==> config.mk <==
export PLATFORM = ihp-sg13g2
export DESIGN_NAME = id_exe_reg_flat
export DESIGN_NICKNAME = d
export VERILOG_FILES = /design/src/rtl/id_exe_reg_if.sv /design/src/rtl/id_exe_reg.sv /design/src/flat_wrapper.sv
export SDC_FILE = /design/constraint.sdc
export NUM_CORES = 1
export LEC_CHECK = 0
export BUFFER_PORTS_ARGS = -buffer_cell sg13g2_buf_2
export CAP_MARGIN = 40
export CORE_AREA = 20 20 203 188
export DETAILED_ROUTE_END_ITERATION = 8
export DIE_AREA = 0 0 223 208
export PLACE_DENSITY = 0.77
export SLEW_MARGIN = 25
export SYNTH_ARGS = -nofsm -noshare
export SYNTH_HDL_FRONTEND = slang
export SYNTH_SLANG_ARGS = --single-unit
export TNS_END_PERCENT = 10
==> constraint.sdc <==
create_clock -name clk -period 0.8 [get_ports clk]
set_input_delay 0.16 -clock clk [delete_from_list [all_inputs] [get_ports clk]]
set_output_delay 0.16 -clock clk [all_outputs]
set_load 0.01 [all_outputs]
==> src/rtl/id_exe_reg_if.sv <==
// id_exe_reg_if -- ID->EXE pipeline register bundle.
// Groups the pipeline control strobes, the ID-stage payload (*_in), the
// registered EXE-side copies (*_out), valid_out and bubble_cnt.
//   master : ID/control side (drives *_in, flush, freeze, hazard_in)
//   slave  : the pipeline register (drives *_out, valid_out, bubble_cnt)
interface id_exe_reg_if;
    logic        flush;
    logic        freeze;
    logic        hazard_in;

    logic [8:0]  ctrl_in;
    logic [31:0] Val_Rn_in;
    logic [31:0] Val_Rm_in;
    logic        imm_in;
    logic [11:0] Shift_operand_in;
    logic [23:0] Signed_imm_24_in;
    logic [3:0]  Dest_in;
    logic [3:0]  src1_in;
    logic [3:0]  src2_in;
    logic [3:0]  SR_in;
    logic [31:0] PC_in;

    logic [8:0]  ctrl_out;
    logic [31:0] Val_Rn_out;
    logic [31:0] Val_Rm_out;
    logic        imm_out;
    logic [11:0] Shift_operand_out;
    logic [23:0] Signed_imm_24_out;
    logic [3:0]  Dest_out;
    logic [3:0]  src1_out;
    logic [3:0]  src2_out;
    logic [3:0]  SR_out;
    logic [31:0] PC_out;
    logic        valid_out;
    logic [15:0] bubble_cnt;

    modport master (
        output flush, freeze, hazard_in,
        output ctrl_in, Val_Rn_in, Val_Rm_in, imm_in, Shift_operand_in,
        output Signed_imm_24_in, Dest_in, src1_in, src2_in, SR_in, PC_in,
        input  ctrl_out, Val_Rn_out, Val_Rm_out, imm_out, Shift_operand_out,
        input  Signed_imm_24_out, Dest_out, src1_out, src2_out, SR_out, PC_out,
        input  valid_out, bubble_cnt
    );

    modport slave (
        input  flush, freeze, hazard_in,
        input  ctrl_in, Val_Rn_in, Val_Rm_in, imm_in, Shift_operand_in,
        input  Signed_imm_24_in, Dest_in, src1_in, src2_in, SR_in, PC_in,
        output ctrl_out, Val_Rn_out, Val_Rm_out, imm_out, Shift_operand_out,
        output Signed_imm_24_out, Dest_out, src1_out, src2_out, SR_out, PC_out,
        output valid_out, bubble_cnt
    );
endinterface

==> src/rtl/id_exe_reg.sv <==
// id_exe_reg -- ID/EXE pipeline register.
// Ports:
//   clk  : rising-edge clock
//   rst  : asynchronous active-low reset, clears every output
//   bus  : id_exe_reg_if.slave -- flush/freeze/hazard_in, ID payload in,
//          registered EXE payload out, valid_out, bubble_cnt
// Edge priority: reset > freeze (hold) > flush (load zeros) > normal load.
// Optional macro ID_EXE_PERF_CNT_EN: enables the saturating bubble/squash
// counter; when undefined bubble_cnt is tied to zero.
module id_exe_reg (
    input  logic         clk,
    input  logic         rst,
    id_exe_reg_if.slave  bus
);

    localparam int unsigned PAYLOAD_W = 9 + 32 + 32 + 1 + 12 + 24 + 4 + 4 + 4 + 4 + 32;

    logic [PAYLOAD_W-1:0] payload_d;
    logic [PAYLOAD_W-1:0] payload_q;
    logic                 valid_q;

    // The whole instruction is carried as one vector so load/flush/hold
    // treat every field identically.
    assign payload_d = {bus.ctrl_in, bus.Val_Rn_in, bus.Val_Rm_in, bus.imm_in,
                        bus.Shift_operand_in, bus.Signed_imm_24_in, bus.Dest_in,
                        bus.src1_in, bus.src2_in, bus.SR_in, bus.PC_in};

    always_ff @(posedge clk or negedge rst) begin
        if (!rst) begin
            payload_q <= '0;
            valid_q   <= 1'b0;
        end else if (bus.freeze) begin
            payload_q <= payload_q;
            valid_q   <= valid_q;
        end else if (bus.flush) begin
            payload_q <= '0;
            valid_q   <= 1'b0;
        end else begin
            payload_q <= payload_d;
            valid_q   <= ~bus.hazard_in;
        end
    end

    assign {bus.ctrl_out, bus.Val_Rn_out, bus.Val_Rm_out, bus.imm_out,
            bus.Shift_operand_out, bus.Signed_imm_24_out, bus.Dest_out,
            bus.src1_out, bus.src2_out, bus.SR_out, bus.PC_out} = payload_q;
    assign bus.valid_out = valid_q;

`ifdef ID_EXE_PERF_CNT_EN
    logic [15:0] cnt_q;

    // Counts every unfrozen edge that inserts a bubble; sticks at all-ones.
    always_ff @(posedge clk or negedge rst) begin
        if (!rst) begin
            cnt_q <= '0;
        end else if (!bus.freeze && (bus.flush || bus.hazard_in) && (cnt_q != '1)) begin
            cnt_q <= cnt_q + 16'd1;
        end
    end

    assign bus.bubble_cnt = cnt_q;
`else
    assign bus.bubble_cnt = '0;
`endif

endmodule

==> src/flat_wrapper.sv <==
// flat-port wrapper written by rule: the top's interface ports become plain ports
module id_exe_reg_flat 
  (clk, rst, bus_flush, bus_freeze, bus_hazard_in, bus_ctrl_in, bus_Val_Rn_in, bus_Val_Rm_in, bus_imm_in, bus_Shift_operand_in, bus_Signed_imm_24_in, bus_Dest_in, bus_src1_in, bus_src2_in, bus_SR_in, bus_PC_in, bus_ctrl_out, bus_Val_Rn_out, bus_Val_Rm_out, bus_imm_out, bus_Shift_operand_out, bus_Signed_imm_24_out, bus_Dest_out, bus_src1_out, bus_src2_out, bus_SR_out, bus_PC_out, bus_valid_out, bus_bubble_cnt);
  id_exe_reg_if bus_i ();
  input  logic clk;
  input  logic rst;
  input wire logic [$bits(bus_i.flush)-1:0] bus_flush;
  input wire logic [$bits(bus_i.freeze)-1:0] bus_freeze;
  input wire logic [$bits(bus_i.hazard_in)-1:0] bus_hazard_in;
  input wire logic [$bits(bus_i.ctrl_in)-1:0] bus_ctrl_in;
  input wire logic [$bits(bus_i.Val_Rn_in)-1:0] bus_Val_Rn_in;
  input wire logic [$bits(bus_i.Val_Rm_in)-1:0] bus_Val_Rm_in;
  input wire logic [$bits(bus_i.imm_in)-1:0] bus_imm_in;
  input wire logic [$bits(bus_i.Shift_operand_in)-1:0] bus_Shift_operand_in;
  input wire logic [$bits(bus_i.Signed_imm_24_in)-1:0] bus_Signed_imm_24_in;
  input wire logic [$bits(bus_i.Dest_in)-1:0] bus_Dest_in;
  input wire logic [$bits(bus_i.src1_in)-1:0] bus_src1_in;
  input wire logic [$bits(bus_i.src2_in)-1:0] bus_src2_in;
  input wire logic [$bits(bus_i.SR_in)-1:0] bus_SR_in;
  input wire logic [$bits(bus_i.PC_in)-1:0] bus_PC_in;
  output wire logic [$bits(bus_i.ctrl_out)-1:0] bus_ctrl_out;
  output wire logic [$bits(bus_i.Val_Rn_out)-1:0] bus_Val_Rn_out;
  output wire logic [$bits(bus_i.Val_Rm_out)-1:0] bus_Val_Rm_out;
  output wire logic [$bits(bus_i.imm_out)-1:0] bus_imm_out;
  output wire logic [$bits(bus_i.Shift_operand_out)-1:0] bus_Shift_operand_out;
  output wire logic [$bits(bus_i.Signed_imm_24_out)-1:0] bus_Signed_imm_24_out;
  output wire logic [$bits(bus_i.Dest_out)-1:0] bus_Dest_out;
  output wire logic [$bits(bus_i.src1_out)-1:0] bus_src1_out;
  output wire logic [$bits(bus_i.src2_out)-1:0] bus_src2_out;
  output wire logic [$bits(bus_i.SR_out)-1:0] bus_SR_out;
  output wire logic [$bits(bus_i.PC_out)-1:0] bus_PC_out;
  output wire logic [$bits(bus_i.valid_out)-1:0] bus_valid_out;
  output wire logic [$bits(bus_i.bubble_cnt)-1:0] bus_bubble_cnt;
  assign bus_i.flush = bus_flush;
  assign bus_i.freeze = bus_freeze;
  assign bus_i.hazard_in = bus_hazard_in;
  assign bus_i.ctrl_in = bus_ctrl_in;
  assign bus_i.Val_Rn_in = bus_Val_Rn_in;
  assign bus_i.Val_Rm_in = bus_Val_Rm_in;
  assign bus_i.imm_in = bus_imm_in;
  assign bus_i.Shift_operand_in = bus_Shift_operand_in;
  assign bus_i.Signed_imm_24_in = bus_Signed_imm_24_in;
  assign bus_i.Dest_in = bus_Dest_in;
  assign bus_i.src1_in = bus_src1_in;
  assign bus_i.src2_in = bus_src2_in;
  assign bus_i.SR_in = bus_SR_in;
  assign bus_i.PC_in = bus_PC_in;
  assign bus_ctrl_out = bus_i.ctrl_out;
  assign bus_Val_Rn_out = bus_i.Val_Rn_out;
  assign bus_Val_Rm_out = bus_i.Val_Rm_out;
  assign bus_imm_out = bus_i.imm_out;
  assign bus_Shift_operand_out = bus_i.Shift_operand_out;
  assign bus_Signed_imm_24_out = bus_i.Signed_imm_24_out;
  assign bus_Dest_out = bus_i.Dest_out;
  assign bus_src1_out = bus_i.src1_out;
  assign bus_src2_out = bus_i.src2_out;
  assign bus_SR_out = bus_i.SR_out;
  assign bus_PC_out = bus_i.PC_out;
  assign bus_valid_out = bus_i.valid_out;
  assign bus_bubble_cnt = bus_i.bubble_cnt;
  id_exe_reg u_core (.clk(clk), .rst(rst), .bus(bus_i));
endmodule
==> metrics.cfg, run 1 <==
[logic_synthesis]
syn_avg_cell_area_um2 = 18.4
syn_inst = 705
ys_ff_latch = 159
synth_area_um2 = 13000
yosysUniqueCellTypes = 14
yosysWarnings = 1
ys_seq_area_frac = 0.600

[critical_path]
reg2regPathDepth = 4
start_kind = flip-flop
regToRegSetupSlack_ps = 170
timing.rr.start = u_core.payload_q[19]$_DFFE_PN0N_
crit_required_ps = 640
path_cells = buf_2
crit_fanout = 2
critPathMaxStageDelay_ps = 200
crit_slowest_cell = dfrbpq_1
crit_family = flip-flops
critPathBufInv = 1
r2r-end = u_core.payload_q[19]$_DFFE_PN0N_
arrival_ps = 690
critPathCaptureType = output port
path_class = flip-flop to output port

[global_route]
grt_pass1_vias = 7971
antenna_found_initial = 0
grt_pass1_wl_mm = 63.7
track_usage = 0.124
grt_max_degree = 17
overflow = 0

[final_layout]
final_nets = 1520
mostFrequentLayoutCell = buf_2
final_area_um2 = 22900
multiInputGateArea_um2 = 4040
fill_cells = 968
drive_above_1_share = 0.417
regArea_um2 = 7990
area_growth_pct = 76.3
antenna_cells = 0
layout_common_cells = 239 x buf_2, 179 x buf_8, 159 x dlygate4sd3_1

[floorplanning]
nWellTaps = 0
ios = 338
start_util = 0.438
fp.dieH_um = 208
die_x_um = 223
rows = 43
core-area_um2 = 29600
die_area_um2 = 46400

[timing]
finalClockSkew_ps = 0
period_share = 1.06
holdWs_ps = 114
min_period_ps = 846
fanout_violations = 1
max_freq_mhz = 1180
worstMarginPinSlew_ps = 215
slew_viol_final = 0
finalHoldViolations = 0
relSlewSlack = 0.914
rsz0062_at_grt = true
worst_slack_ps = -45.9
setup_violations = 104

[route]
dr.pass1.iters = 5
vias = 8416
drc = 0
wl_metal4_mm = 4.46
drt_wl_total_mm = 51.7
wl_metal3_mm = 21.1
drt-initial-drc-count = 832
drt-wirelength-per-cell_um = 38.1
wl_metal2_mm = 26.0
avgViaCountPerCell = 6.21
drtAntennaViolNets = 0

[pwr]
cellPowerDensity_nw_per_um2 = 1050
p_int_mw = 19.6
power_frac_clock = 0.362
power_leakage_nw = 752
combPwrFrac = 0.143
p_sw_mw = 4.54
ir_drop_mv = 32.0
seqPwrFrac = 0.495
p_sw_frac = 0.188

[cts]
htree_levels = 5
clockRootBuffer = buf_8
cts_buffer_depth = 3
clkSinkCount = 159
clock_latency_ps = 370
numCtsBuffers = 49
path_clk_slew_ps = 30
cts_tree = done

[outcome]
violations = fanout limit, setup timing
status = complete, but fails checks

[placed_design]
portBuffers = 321
pre_cts_ws_ps = -254
placed_area_um2 = 16900
routabilityCongestion = 0.617
hpwl_mm = 27.1

[run]
cap_violations = 0

[min_path]
hold_path.class = primary input to asynchronous set/reset pin

## registers in the layout (all words and copies together) (netlist names)
register,flops
u_core.payload_q,158
u_core.bus.valid_out,1
## synth_stat cells
cell | instances | share of area
nand2b_1 | 156 | 0.11
buf_1 | 16 | 0.0089
and2_1 | 2 | 0.0014
tielo | 1 | 0.00056
nor3_1 | 1 | 0.00070
nor2_2 | 1 | 0.00084
buf_2 | 20 | 0.014
buf_4 | 1 | 0.0011
dfrbpq_1 | 159 | 0.60
buf_16 | 3 | 0.010
nand2_1 | 156 | 0.087
o21ai_1 | 156 | 0.11
buf_8 | 30 | 0.054
a21o_1 | 3 | 0.0029
## metal layers
layer   global-route usage  vias up  part of all wire
Metal1                   -     3681                 -
Metal2               0.312     4117              0.50
Metal3               0.190      601              0.41
Metal4             0.00937       17             0.086
Metal5                   0        -            0.0025
## worst max path at each step
stage / cells past startpoint / end / slack, ps / startpoint
floorplan: 5 / u_core.payload_q[124]$_DFFE_PN0N_ / 140 / bus_freeze
global placement: 5 / u_core.payload_q[22]$_DFFE_PN0N_ / -50 / bus_freeze
detailed placement: 7 / u_core.payload_q[119]$_DFFE_PN0N_ / -250 / bus_freeze
CTS: 1 / bus_PC_out[14] / -30 / u_core.payload_q[14]$_DFFE_PN0N_
global route: 1 / bus_ctrl_out[2] / -90 / u_core.payload_q[151]$_DFFE_PN0N_
finish: 1 / bus_ctrl_out[2] / -50 / u_core.payload_q[151]$_DFFE_PN0N_
## power groups by stage
| stage | registers (mW) | clock network [mW] | logic [mW] |
|---|---|---|---|
| after floorplan | 11.8 | 0 | 0.793 |
| after global placement | 11.7 | 0 | 2.09 |
| after detailed placement | 11.8 | 0 | 2.13 |
| after CTS | 11.7 | 8.59 | 2.79 |
| after global routing | 12.0 | 9.10 | 3.61 |
| final | 12.0 | 8.75 | 3.45 |
## cell families (layout without fill, tap and decap cells)
logic type,after synthesis,in the layout,synth area share
AO/OA/AOI/OAI,159,159,0.112
buffers and inverters,70,706,0.0890
flip-flops,159,159,0.600
other,1,16,0.000559
AND/OR/NAND/NOR,316,316,0.199
## final cells by class
| cell class | instances | area share |
|---|---|---|
| multi-input cells | 475 | 0.176 |
| tie cells | 16 | 0.00507 |
| clock inverters | 1 | 0.000238 |
| clock buffers | 49 | 0.0657 |
| flip-flops and latches | 159 | 0.349 |
| repair buffers | 656 | 0.404 |
## metrics by stage
stage	total power, mW	std cells	setup TNS, ps	utilization
6_report	24.2	1356	-1110	0.773
3_5_place_dp	13.9	1113	-6330	0.569
4_1_cts	23.1	1342	-3690	0.728
3_3_place_gp	13.8	1112	-912	0.569
5_1_grt	24.7	1356	-7270	0.773
2_1_floorplan	12.6	720	0	-
## timing repair
| item | in CTS | in global routing |
|---|---|---|
| setup buffers | 21 | 13 |
| pin swaps | 0 | 0 |
| endpoints found under the hold margin | 158 | 1 |
| setup endpoints to repair | 159 | 161 |
| resized for setup | 65 | 150 |
| gates cloned | 0 | 0 |
| hold buffers | 158 | 1 |
Note: power is estimated with default switching activity, not from simulation.
==> inputs of run 2 (changes only) <==
Settings changed: CORE_AREA 20 20 203 188 to 20 20 188 174, DIE_AREA 0 0 223 208 to 0 0 208 194, PLACE_DENSITY 0.77 to 0.86.
Clock period 0.8 ns to 1 ns, I/O delays scaled along.
==> run 2 against run 1 <==
The run ends with fanout limit unresolved. Register-to-register slack better by 320 ps. Sequential power down 22%. Clock-buffer cell count unchanged. Final cell count down 10%. Routed wire length down 25%. Worst setup slack better by 140 ps. Sequential share of layout area up 6.5 points. Design area down 18%. Largest power group unchanged. Highest routed layer unchanged.
==> metrics.cfg, run 2 (synthesis results as in run 1) <==
[outcome]
status = complete, but fails checks
violations = fanout limit

[timing]
max_freq_mhz = 1110
min_period_ps = 903
rsz0062_at_grt = false
setup_tns_ps = 0
worstMarginPinSlew_ps = 231
period_share = 0.903
slew_viol_final = 0
worst_slack_ps = 97.0
fanout_violations = 1
finalHoldViolations = 0
setup_violations = 0
finalClockSkew_ps = 0
relSlewSlack = 0.908

[min_path]
hold_path.class = primary input to flip-flop
worstHoldStart = bus_src1_in[2]
hold_end = u_core.payload_q[42]$_DFFE_PN0N_
whs_path_depth = 3

[cts]
cts_buffer_depth = 3
htree_levels = 5
numCtsBuffers = 49
clock_latency_ps = 370
clkSinkCount = 159
cts_tree = done
cts_resized = 0
clockRootBuffer = buf_8
path_clk_slew_ps = 30

[route]
drt_wl_total_mm = 38.8
dr.pass1.iters = 5
drc = 0
drt-wirelength-per-cell_um = 31.9
drtAntennaViolNets = 0
avgViaCountPerCell = 5.81
vias = 7061
drt-initial-drc-count = 546

[pwr]
combPwrFrac = 0.100
seqPwrFrac = 0.518
p_int_mw = 14.8
cellPowerDensity_nw_per_um2 = 959
ir_drop_mv = 9.31
p_sw_frac = 0.178
p_sw_mw = 3.22
power_frac_clock = 0.382
power_leakage_nw = 611

[critical_path]
crit_fanout = 2
reg2regPathDepth = 2
arrival_ps = 700
crit_slowest_cell = dfrbpq_1
crit_family = flip-flops
critPathBufInv = 1
regToRegSetupSlack_ps = 490
r2r-end = u_core.payload_q[12]$_DFFE_PN0N_
path_class = flip-flop to output port
start_kind = flip-flop
critPathMaxStageDelay_ps = 220
critPathCaptureType = output port
crit_required_ps = 800
path_cells = buf_2
timing.rr.start = u_core.payload_q[12]$_DFFE_PN0N_

[placed_design]
routabilityCongestion = 0.611
hpwl_mm = 26.8
portBuffers = 321
pre_cts_ws_ps = -113

[floorplanning]
nWellTaps = 0
fp.dieH_um = 194
rows = 40
core-area_um2 = 25300
die_x_um = 208
start_util = 0.513
die_area_um2 = 40400
ios = 338

[global_route]
track_usage = 0.122
grt_max_degree = 17
antenna_found_initial = 0
overflow = 0
grt_pass1_vias = 6850
grt_pass1_wl_mm = 54.3

[final_layout]
antenna_cells = 0
fill_cells = 959
largest-register = u_core.payload_q
layout_common_cells = 348 x buf_2, 159 x dfrbpq_1, 156 x nand2b_1, 156 x nand2_1, 156 x o21ai_1
mostFrequentLayoutCell = buf_2
area_growth_pct = 44.8
final_nets = 1380
utilization = 0.743
largest_register_ffs = 158
drive_above_1_share = 0.351

[run]
cap_violations = 0

==> run 2: area by class of cell <==
type                    instances  area, um2  area share
clock buffers                  49       1500      0.0800
clock inverters                 1       5.44    0.000289
multi-input cells             475       4040       0.215
flip-flops and latches        159       7790       0.414
tie cells                      16        116     0.00617
repair buffers                516       5360       0.285
==> run 2: metal layers <==
metal	routed length (um)	share of wire	global-route usage
Metal2	20200	0.52	0.318
Metal3	16100	0.41	0.181
Metal4	2430	0.063	0.00650
Metal5	92	0.0024	0
==> run 2: worst max-delay path by stage <==
stage,from,to,cells after the start
global placement,bus_flush,u_core.payload_q[50]$_DFFE_PN0N_,5
CTS,u_core.payload_q[16]$_DFFE_PN0N_,bus_PC_out[16],1
floorplan,bus_freeze,u_core.payload_q[124]$_DFFE_PN0N_,5
global route,u_core.payload_q[12]$_DFFE_PN0N_,bus_PC_out[12],1
detailed placement,bus_freeze,u_core.payload_q[51]$_DFFE_PN0N_,7
finish,u_core.payload_q[12]$_DFFE_PN0N_,bus_PC_out[12],1
==> run 2: power by group through the flow <==
stage	logic [mW]	registers [mW]	clock network (mW)
5_1_grt	1.94	9.38	7.20
3_5_place_dp	1.59	9.40	0
6_report	1.80	9.35	6.89
4_1_cts	1.74	9.34	6.91
3_3_place_gp	1.54	9.38	0
2_1_floorplan	0.635	9.47	0
==> run 2: repair_timing <==
action,4_1_cts,5_1_grt
setup buffers,0,0
endpoints found under the hold margin,52,7
hold buffers,52,7
==> run 2: through the flow <==
step / total power, mW / cells / hold slack, ps / area (um2)
floorplan: 10.1 / 720 / 287 / 13100
global placement: 10.9 / 1104 / 273 / 16300
detailed placement: 11.0 / 1107 / 280 / 16300
CTS: 18.0 / 1209 / 0.222 / 18700
global route: 18.5 / 1216 / 1.30 / 18800
finish: 18.0 / 1216 / 17.8 / 18800
==> run 2: worst reg2reg max path: cells and delay by family, from the launching register on <==
| family | cells | stage delay (ps) |
|---|---|---|
| simple gates | 1 | 80 |
| compound gates | 1 | 60 |
| flops | 1 | 220 |
==> inputs of run 3 (changes only) <==
==> constraint.sdc (replaced) <==
create_clock -name clk -period 1 [get_ports clk]
set_input_delay 0.25 -clock clk [delete_from_list [all_inputs] [get_ports clk]]
set_output_delay 0.25 -clock clk [all_outputs]
set_load 0.01 [all_outputs]
==> run 3 against run 2 <==
The run still ends with fanout limit unresolved. Register-to-register slack worse by 30 ps. Sequential power barely moved. Design area fell by 4.9%. First-iteration DRC count is 39% lower. Routed wire length is 11% lower. Via count shrank 8.8%. Clock-buffer cell count unchanged. Worst hold slack gained 39 ps. Largest power group unchanged.
==> metrics.cfg, run 3 (synthesis results as in run 1) <==
[final_layout]
antenna_cells = 0
fill_cells = 1086
area_growth_pct = 37.8
largest-register = u_core.payload_q
drive_above_1_share = 0.372
layout_common_cells = 341 x buf_2, 159 x dfrbpq_1, 156 x nand2b_1, 156 x nand2_1, 156 x o21ai_1
final_nets = 1318
largest_register_ffs = 158
mostFrequentLayoutCell = buf_2

[critical_path]
crit_required_ps = 750
critPathBufInv = 1
arrival_ps = 680
critPathMaxStageDelay_ps = 200
path_class = flip-flop to output port
path_cells = buf_2
crit_family = flip-flops
start_kind = flip-flop
crit_fanout = 2
crit_slowest_cell = dfrbpq_1
critPathCaptureType = output port

[cts]
numCtsBuffers = 49
htree_levels = 5
path_clk_slew_ps = 30
cts_buffer_depth = 3
cts_tree = done
clockRootBuffer = buf_8
holdBufCountCts = 0
cts_setup_buffers = 0
clkSinkCount = 159
cts_resized = 0
clock_latency_ps = 370

[route]
wl_metal2_mm = 17.8
drtAntennaViolNets = 0
avgViaCountPerCell = 5.58
wl_metal4_mm = 1.17
drc = 0
drt_wl_total_mm = 34.4
wl_metal3_mm = 15.4
dr.pass1.iters = 4
drt-initial-drc-count = 332
vias = 6437
drt-wirelength-per-cell_um = 29.8

[floorplanning]
ios = 338
core-area_um2 = 25300
die_area_um2 = 40400
fp.dieH_um = 194
rows = 40
die_x_um = 208
nWellTaps = 0
start_util = 0.513

[timing]
min_period_ps = 927
fanout_violations = 1
setup_violations = 0
worst_slack_ps = 72.9
worstMarginPinSlew_ps = 194
max_freq_mhz = 1080
rsz0062_at_grt = false
period_share = 0.927
relSlewSlack = 0.922
slew_viol_final = 0
finalHoldViolations = 0
finalClockSkew_ps = 0

[pwr]
ir_drop_mv = 10.1
cellPowerDensity_nw_per_um2 = 996
total_power_mw = 17.8
power_leakage_nw = 635

[placed_design]
routabilityCongestion = 0.617
portBuffers = 321
pre_cts_ws_ps = -125
hpwl_mm = 26.6

[min_path]
hold_path.class = primary input to flip-flop

[run]
cap_violations = 0

[global_route]
grt_max_degree = 17
grt_pass1_wl_mm = 49.3
antenna_found_initial = 0
track_usage = 0.110
overflow = 0
grt_pass1_vias = 6596

[outcome]
violations = fanout limit
status = complete, but fails checks

[run 3: final timing paths]
path | endpoint | cells after the start | startpoint | slack (ps)
min in group asynchronous | u_core.payload_q[107]$_DFFE_PN0N_ | 1 | rst | 140
setup reg to reg | u_core.payload_q[151]$_DFFE_PN0N_ | 2 | u_core.payload_q[151]$_DFFE_PN0N_ | 460
setup / recovery | bus_ctrl_out[8] | 1 | u_core.payload_q[157]$_DFFE_PN0N_ | 70
hold reg to reg | u_core.payload_q[132]$_DFFE_PN0N_ | 2 | u_core.payload_q[132]$_DFFE_PN0N_ | 290
hold / removal | u_core.payload_q[36]$_DFFE_PN0N_ | 3 | bus_src2_in[0] | 60
max in group asynchronous | u_core.payload_q[113]$_DFFE_PN0N_ | 4 | rst | 480
[run 3: area by class of cell]
class / instances / area [um2] / area share
repair buffers: 454 / 4440 / 0.248
tie cells: 16 / 116 / 0.00649
clock buffers: 49 / 1500 / 0.0840
flip-flops and latches: 159 / 7790 / 0.435
multi-input cells: 475 / 4040 / 0.226
clock inverters: 1 / 5.44 / 0.000304
[run 3: layer usage]
layer   part of all wire  track usage
Metal2              0.52        0.270
Metal3              0.45        0.176
Metal4             0.034      0.00471
Metal5           0.00079            0
[run 3: power breakdown]
part           internal (mW)  total, mW  switching (mW)
registers               9.18       9.36           0.180
logic                  0.808       1.62           0.816
clock network           4.74       6.84            2.10
total                   14.7       17.8            3.09
[run 3: metrics by stage]
| stage | area (um2) | hold slack, ps | cells | util | TNS [ps] |
|---|---|---|---|---|---|
| final | 17900 | 57.3 | 1154 | 0.707 | 0 |
| after global routing | 17900 | 34.1 | 1154 | 0.707 | 0 |
| after CTS | 17900 | 33.9 | 1154 | 0.707 | 0 |
| after detailed placement | 16400 | 281 | 1104 | 0.647 | -717 |
| after global placement | 16400 | 276 | 1102 | 0.646 | 0 |
| after floorplan | 13100 | 287 | 720 | - | 0 |
